**src/rtl/fir_out_decim.sv**
```systemverilog
// FIR output stage: warm-up discard, decimation, rounding shift, narrowing and output FIFO.
// Define FIR_OUT_SAT_EN to clamp the narrowed sample; otherwise the low OUT_W bits are kept.
module fir_out_decim #(
   parameter int DATA_W     = 32,
   parameter int OUT_W      = 16,
   parameter int SHIFT      = 8,
   parameter int DECIM      = 4,
   parameter int WARMUP     = 10,
   parameter int FIFO_DEPTH = 4
) (
   input  logic                          clk,
   input  logic                          rst_n,
   input  logic [DATA_W-1:0]             in_y,
   input  logic                          in_valid,
   output logic [OUT_W-1:0]              out_data,
   output logic                          out_valid,
   input  logic                          out_ready,
   output logic                          overflow,
   output logic [$clog2(FIFO_DEPTH):0]   fifo_level
);

   localparam int PTR_W  = $clog2(FIFO_DEPTH);
   localparam int LVL_W  = PTR_W + 1;
   localparam int WARM_W = (WARMUP > 0) ? $clog2(WARMUP + 1) : 1;
   localparam int DEC_W  = (DECIM > 1) ? $clog2(DECIM) : 1;
   localparam logic [DATA_W:0] ROUND =
      (SHIFT > 0) ? ({{DATA_W{1'b0}}, 1'b1} << ((SHIFT > 0) ? SHIFT - 1 : 0)) : '0;

   logic [WARM_W-1:0]   warmCnt_q, warmCnt_d;
   logic [DEC_W-1:0]    decimCnt_q, decimCnt_d;
   logic                warmDone, keep;
   logic signed [DATA_W:0] sumW;
   logic [OUT_W-1:0]    narrow;
   logic                pipeValid_q;
   logic [OUT_W-1:0]    pipeData_q;
   logic [OUT_W-1:0]    mem_q [FIFO_DEPTH];
   logic [PTR_W-1:0]    wrPtr_q, rdPtr_q;
   logic [LVL_W-1:0]    level_q;
   logic                overflow_q;
   logic                full, pop, push;

   assign warmDone = (warmCnt_q == WARM_W'(WARMUP));

   // The decimation phase only starts advancing once warm-up has saturated.
   always_comb begin
      warmCnt_d  = warmCnt_q;
      decimCnt_d = decimCnt_q;
      keep       = 1'b0;
      if (in_valid) begin
         if (!warmDone) begin
            warmCnt_d = warmCnt_q + 1'b1;
         end else begin
            keep       = (decimCnt_q == '0);
            decimCnt_d = (decimCnt_q == DEC_W'(DECIM - 1)) ? '0 : decimCnt_q + 1'b1;
         end
      end
   end

   assign sumW = $signed({in_y[DATA_W-1], in_y}) + $signed(ROUND);

`ifdef FIR_OUT_SAT_EN
   localparam logic signed [DATA_W:0] SAT_MAX = {{(DATA_W+2-OUT_W){1'b0}}, {(OUT_W-1){1'b1}}};
   localparam logic signed [DATA_W:0] SAT_MIN = {{(DATA_W+2-OUT_W){1'b1}}, {(OUT_W-1){1'b0}}};
   logic signed [DATA_W:0] scaledW;
   assign scaledW = sumW >>> SHIFT;

   always_comb begin
      narrow = scaledW[OUT_W-1:0];
      if (scaledW > SAT_MAX) begin
         narrow = SAT_MAX[OUT_W-1:0];
      end else if (scaledW < SAT_MIN) begin
         narrow = SAT_MIN[OUT_W-1:0];
      end
   end
`else
   assign narrow = OUT_W'(sumW >>> SHIFT);
`endif

   // A full FIFO still accepts the pipeline sample when the head leaves on the same edge.
   assign out_valid  = (level_q != '0);
   assign full       = (level_q == LVL_W'(FIFO_DEPTH));
   assign pop        = out_valid && out_ready;
   assign push       = pipeValid_q && (!full || pop);
   assign out_data   = out_valid ? mem_q[rdPtr_q] : '0;
   assign fifo_level = level_q;
   assign overflow   = overflow_q;

   always_ff @(posedge clk or negedge rst_n) begin
      if (!rst_n) begin
         warmCnt_q   <= '0;
         decimCnt_q  <= '0;
         pipeValid_q <= 1'b0;
         pipeData_q  <= '0;
         wrPtr_q     <= '0;
         rdPtr_q     <= '0;
         level_q     <= '0;
         overflow_q  <= 1'b0;
      end else begin
         warmCnt_q   <= warmCnt_d;
         decimCnt_q  <= decimCnt_d;
         pipeValid_q <= keep;
         if (keep) begin
            pipeData_q <= narrow;
         end
         if (push) begin
            wrPtr_q <= wrPtr_q + 1'b1;
         end
         if (pop) begin
            rdPtr_q <= rdPtr_q + 1'b1;
         end
         level_q <= level_q + LVL_W'(push) - LVL_W'(pop);
         if (pipeValid_q && full && !pop) begin
            overflow_q <= 1'b1;
         end
      end
   end

   always_ff @(posedge clk) begin
      if (push) begin
         mem_q[wrPtr_q] <= pipeData_q;
      end
   end

endmodule

```
**config.mk**
```make
export PLATFORM = asap7
export DESIGN_NAME = fir_out_decim
export DESIGN_NICKNAME = d
export VERILOG_FILES = /design/src/rtl/fir_out_decim.sv
export SDC_FILE = /design/constraint.sdc
export NUM_CORES = 1
export LEC_CHECK = 0
export ABC_AREA = 1
export BUFFER_PORTS_ARGS = -buffer_cell BUFx2_ASAP7_75t_R
export CORE_ASPECT_RATIO = 0.75
export CORE_UTILIZATION = 54
export CORNER = TC
export CTS_CLUSTER_SIZE = 20
export DETAILED_ROUTE_END_ITERATION = 8
export PLACE_DENSITY = 0.79
export SLEW_MARGIN = 20
export SYNTH_ARGS = -nofsm -noshare
export SYNTH_HDL_FRONTEND = slang
export SYNTH_SLANG_ARGS = --single-unit
```
**constraint.sdc**
```tcl
# times in ps, capacitances in fF
create_clock -name clk -period 300 [get_ports clk]
set_input_delay 15 -clock clk [delete_from_list [all_inputs] [get_ports clk]]
set_output_delay 15 -clock clk [all_outputs]
set_load 2 [all_outputs]
```
; After elaboration in Yosys (flattened, before gate mapping)
; Memory sizes are Yosys's and may differ from the RTL's.
; Cells that the tools add are included.
; Widths: inputs -> output; s select.
[op_classes]
add_sub_neg = 7
n_reduce_logical = 11
eq_ne = 3
bitwise = 1
muxes = 6
[ops]
columns = cell, count
row1 = $add 24x9->24 const B, 1
row2 = $mux 16, 1
row3 = $add 2x1->2 const B, 3
row4 = $add 4x1->4 const B, 1
row5 = $eq 4x4->1 const B, 1
row6 = $logic_and 1x1->1, 4
row7 = $mux 1, 4
row8 = $reduce_and 2->1, 2
row9 = $add 3x1->3, 1
row10 = $eq 3x3->1 const B, 1
row11 = $reduce_bool 3->1, 1
row12 = $sub 3x1->3, 1
row13 = $eq 2x2->1 const B, 1
row14 = $logic_not 1->1, 2
row15 = $logic_not 2->1, 1
row16 = $mux 2, 1
row17 = $logic_or 1x1->1, 1
row18 = $not 1->1, 1
[totals]
regBits = 31
memories = 1
mem_bits_rw = 64
out_inout_bits = 21
[memory_table]
columns = name, depth, width, read_ports, rd_ports_with_merged_regs, wr, line
row1 = mem_q, 4, 16, 1, 0, 1, 36  ; logic [OUT_W-1:0] mem_q [FIFO_DEPTH];

; Longest topological paths before layout
[logic_depth]
word_depth = 6
depth_mapped = 9

; Worst setup path after synthesis
; No wires, ideal clock.
[synth_timing]
path_kind = reg2reg
from = reg level_q[0], in the netlist fifo_level[0]
to = reg level_q[2], in the netlist fifo_level[2]
required_time_ps = 281.1
path_slack_ps = -46.3
setup_time_ps = 18.9
stages_incl_launch_ff = 10
synth_period_minus_slack_ps = 346.3
arrival_time_ps = 327.4
path_cell_list = DFFASRHQNx1 AND3x1 BUFx3 INVx1 NAND2x1 XNOR2x2 OR2x2 FAx1 XOR2x2 XOR2x2
[synth_via]
elab_chain_cells = 6
elab_cells_between_ends = 8
[synth_lines]
columns = item, line
row1 = from (decl), 38  ; logic [LVL_W-1:0] level_q;
row2 = from (signal assigned), 111  ; level_q <= level_q + LVL_W'(push) - LVL_W'(pop);
row3 = $reduce_bool 3->1 *, 80  ; assign out_valid = (level_q != '0);
row4 = named net out_valid, 16  ; output logic out_valid,
row5 = $logic_and 1x1->1 *, 82  ; assign pop = out_valid && out_ready;
row6 = $logic_or 1x1->1, 83  ; assign push = pipeValid_q && (!full || pop);
row7 = $logic_and 1x1->1, 83
row8 = $add 3x1->3, 111
row9 = $sub 3x1->3 *, 111
; The timed path passes the listed nets; every way through them passes the cells marked *.
; A chain may end at the register's enable or synchronous reset.

; Worst setup path after layout
[layout_timing]
from = reg level_q[1], in the netlist fifo_level[1]
to = reg level_q[2], in the netlist fifo_level[2]
[layout_via]
elab_chain_cells = 6
elab_cells_between_ends = 8
[layout_lines]
columns = item, line
row1 = $eq 3x3->1 / $reduce_bool 3->1 (equally long branches), "81, 80"
row2 = $logic_not 1->1 / $logic_and 1x1->1 (equally long branches), "83, 82"
row3 = $logic_or 1x1->1, 83
row4 = $logic_and 1x1->1, 83
row5 = $add 3x1->3, 111
row6 = $sub 3x1->3 *, 111
; Mark *: on every way between the ends. The rest lies on a longest branch, timed or not.

==> summary.md <==
| Metric | Value |
|---|---|
| Outcome | finished with violations |
| Failing checks | setup timing |
| Pre-antenna DRT Iters | 4 |
| Clk buf depth | 2 |
| Vias | 4918 |
| Non-filler instance count after layout | 750 |
| Clock latency on the worst-skew pair | 66 ps |
| Wire per inst | 1.77 um |
| Share of the yosys chip area belonging to registers | 0.419 |
| Combinational Power Share | 0.462 |
| Nets | 710 |
| Total die area | 185 um^2 |
| Starting density of the core | 0.559 |
| Fillers | 644 |
| Layout cell share with drive strength beyond 1 | 0.236 |
| FFs w/ async S/R, synth | 0.326 |
| Max-slew violations | 0 |
| Clock network power share | 0.139 |
| Fin Setup TNS | -17.9 ps |
| Clock H-tree levels | 3 |
| Least-Margin Pin Slew | 138 ps |
| Post-DP HPWL | 899 um |
| P_int | 1.08 mW |
| Area Overhead vs Synth | 15.9% |
| Rel. slew slack | 0.569 |
| DRT M2 WL | 537 um |
| Multi-input logic area | 35.8 um^2 |
| Largest cells by area after synthesis | DFFHQNx1 26%, DFFASRHQNx1 16%, NAND2x1 14% |
| CTS Sinks | 95 |
| CTS buffer count | 9 |
| Final Util | 0.648 |
| # port buffers | 41 |
| Critical Path RT | 351 ps |
| Sequential share of power | 0.399 |
| Synth cell types | 31 |
| Vias in the first global route | 4687 |
| Final critical-path required period | 318 ps |
| GR Util All Layers | 0.0894 |
| Die H | 12.0 um |
| Clock tree root buffer cell | BUFx4 |
| DIE WIDTH | 15.4 um |
| Drt total wl | 1330 um |
| First-pass GRT wire length | 2170 um |
| Period utilization | 1.06 |
| Worst flop-to-flop path endpoint | fifo_level[2]$_DFF_PN0_ |
| GRT overflow | 0 |
| #FFs+latches synth | 95 |
| Prevailing post-synth register cell | DFFHQNx1 |
| Tot Pwr | 1.76 mW |
| Worst r2r path cells | 8 |
| Clock Skew | 4.84 ps |
| RR Startpoint | fifo_level[1]$_DFF_PN0_ |
| Setup ws final | -17.9 ps |
| Largest net degree at the start of global routing | 34 |
| Syn Area/Cell | 0.131 um^2 |
| Synth warn | 1 |
| Hold depth | 4 |
| Leak Pwr | 68.4 nW |
| Post-Synthesis Cells | 555 |
| DRC | 0 |
| Max-cap violations | 0 |
| Clock slew at reported path FFs | 29 ps |
| Hold Crit Start | in_y[12] |
| P per Cell Area | 20900 mW/mm^2 |
| Post-Syn Area | 72.5 um^2 |
| # rows | 36 |
| Unrepaired setup endpoints after global routing | yes |
| WHS Endpoint | pipeData_q[4]$_DFFE_PN0P_ |
| WL M3 | 625 um |
| Worst Setup Path Type | reg2reg |
| Area leader, netlist | DFFHQNx1 |
| Endpoint class of the critical path | flop |
| IO Pins | 57 |
| Net Sw Frac | 0.383 |
| R2R setup slack | -18 ps |
| 1st-iter DRT viols | 76 |
| Core area | 130 um^2 |
| TritonCTS clock tree | done |
| Crit-path max FO | 3 |
| Register area | 30.4 um^2 |
| Max IR drop VDD | 6.76 mV |
| Placed insts | 688 |
| Final setup fails | 1 |
| Synth top area share | 0.257 |
| Crit path from | fifo_level[1]$_DFF_PN0_ |
| Antenna Nets Post-Route | 0 |
| P_sw | 0.674 mW |
| Critical Path Start Type | flop |
| Crit path DAT | 368 ps |
| Hold_ws | 2.70 ps |
| M4 wire len | 139 um |
| Routability congestion estimate | 0.547 |
| Vias per cell | 6.56 |
| Peak Freq | 3150 MHz |
| HP Class | in2reg |
| Antenna diodes | 0 |
| Count of final hold-check violations | 0 |
final cells by class:
type / count / share of cell area
flip-flops and latches: 95 / 0.362
tie cells: 31 / 0.0161
repair buffers: 108 / 0.107
clock inverters: 5 / 0.00763
clock buffers: 11 / 0.0186
multi-input cells: 356 / 0.425
well taps: 72 / 0.0250
inverters: 72 / 0.0388
layout by cell type, fill, tap and decap left out:
master / Yosys / routed
FAx1: 1 / 1
AOI21x1: 25 / 25
NAND3x1: 2 / 2
DFFASRHQNx1: 31 / 31
NOR2x1: 19 / 19
INVx2: 3 / 6
INVx1: 68 / 65
BUFx6f: 10 / 9
OAI22x1: 2 / 2
NAND3x2: 1 / 1
BUFx10: 0 / 2
OAI21x1: 39 / 39
DFFHQNx1: 64 / 64
CKINVDCx5p33: 0 / 1
NAND2x2: 3 / 4
OR2x2: 1 / 1
XOR2x2: 15 / 15
AO21x1: 107 / 107
OA21x2: 1 / 1
INVx5: 0 / 1
NOR2x2: 1 / 1
AND3x1: 8 / 8
AND2x2: 3 / 3
XNOR2x2: 3 / 3
BUFx4: 0 / 10
AOI211x1: 2 / 2
NAND2x1: 114 / 113
BUFx2: 14 / 80
BUFx24: 0 / 1
BUFx4f: 1 / 1
TIEHIx1: 1 / 31
OR3x1: 3 / 3
NOR3x1: 5 / 5
INVx3: 1 / 4
BUFx3: 6 / 16
OR4x1: 1 / 1
through the flow:
stage                     instance area [um^2]  setup WS [ps]
after floorplan                           73.9          -30.1
after global placement                    78.1          -4.11
after detailed placement                  78.1          -11.9
after CTS                                 83.3          -15.4
after global routing                      84.1          -24.6
final                                     84.1          -17.9
power by group through the flow:
stage / sequential, mW / clock, mW / combinational (mW)
CTS: 0.699 / 0.245 / 0.802
global route: 0.709 / 0.255 / 0.855
global placement: 0.711 / 0 / 0.777
detailed placement: 0.715 / 0 / 0.785
finish: 0.702 / 0.244 / 0.813
floorplan: 0.698 / 0 / 0.641
worst max-delay path, cell delays in order, from the launching register on:
cell	delay, ps
DFFASRHQNx1	74
INVx3	11
OR4x1	47
NAND2x2	17
XNOR2x2	38
OR2x2	26
FAx1	24
XOR2x2	33
XOR2x2	32
sequential cells by signal, summed over array words and instances, names as in the netlist:
register     count
overflow         1
pipeValid_q      1
pipeData_q      16
mem_q           64
fifo_level       3
warmCnt_q        4
rdPtr_q          2
decimCnt_q       2
wrPtr_q          2
cells in the mapped netlist, types with 2 or more instances:
cell type / count
NAND3x1: 2
XOR2x2: 15
OAI22x1: 2
XNOR2x2: 3
NOR3x1: 5
AND3x1: 8
BUFx3: 6
AND2x2: 3
NAND2x2: 3
AOI211x1: 2
AO21x1: 107
NAND2x1: 114
AOI21x1: 25
BUFx2: 14
INVx2: 3
BUFx6f: 10
DFFASRHQNx1: 31
DFFHQNx1: 64
INVx1: 68
OAI21x1: 39
OR3x1: 3
NOR2x1: 19
how the worst max path moves through the flow:
stage	to	slack (ps)	depth (start not counted)
after floorplan	fifo_level[2]$_DFF_PN0_	-30	8
after global placement	fifo_level[2]$_DFF_PN0_	-4	8
after detailed placement	fifo_level[2]$_DFF_PN0_	-12	8
after CTS	fifo_level[2]$_DFF_PN0_	-15	8
after global routing	fifo_level[2]$_DFF_PN0_	-25	8
final	fifo_level[2]$_DFF_PN0_	-18	8
repair_timing:
item | in CTS | in global routing
hold buffers | 39 | 0
endpoints found under the hold margin | 49 | 0
setup endpoints to repair | 17 | 49
pin swaps | 1 | 2
resized for setup | 1 | 7
gates cloned | 0 | 1
setup buffers | 1 | 5
routing by layer:
metal,global-route usage,part of all wire,up-vias
M7,0,0,-
M2,0.221,0.40,2655
M4,0.0263,0.10,23
M3,0.171,0.47,273
M6,0,0,0
M5,0.0194,0.017,0
M1,-,-,1967
logic make-up (layout without fill, tap and decap cells):
kind of cell / count (synthesis) / in the layout / share of synthesized area
other: 1 / 31 / 0.000603
xor gates and xnor gates: 18 / 18 / 0.0398
and+or+nand+nor: 161 / 161 / 0.208
DFF: 95 / 95 / 0.419
buffers and inverters: 103 / 196 / 0.0875
adders and majority gates: 1 / 1 / 0.00282
AOI/OAI and AO/OA: 176 / 176 / 0.242
Power figures use the tool's default switching activity.
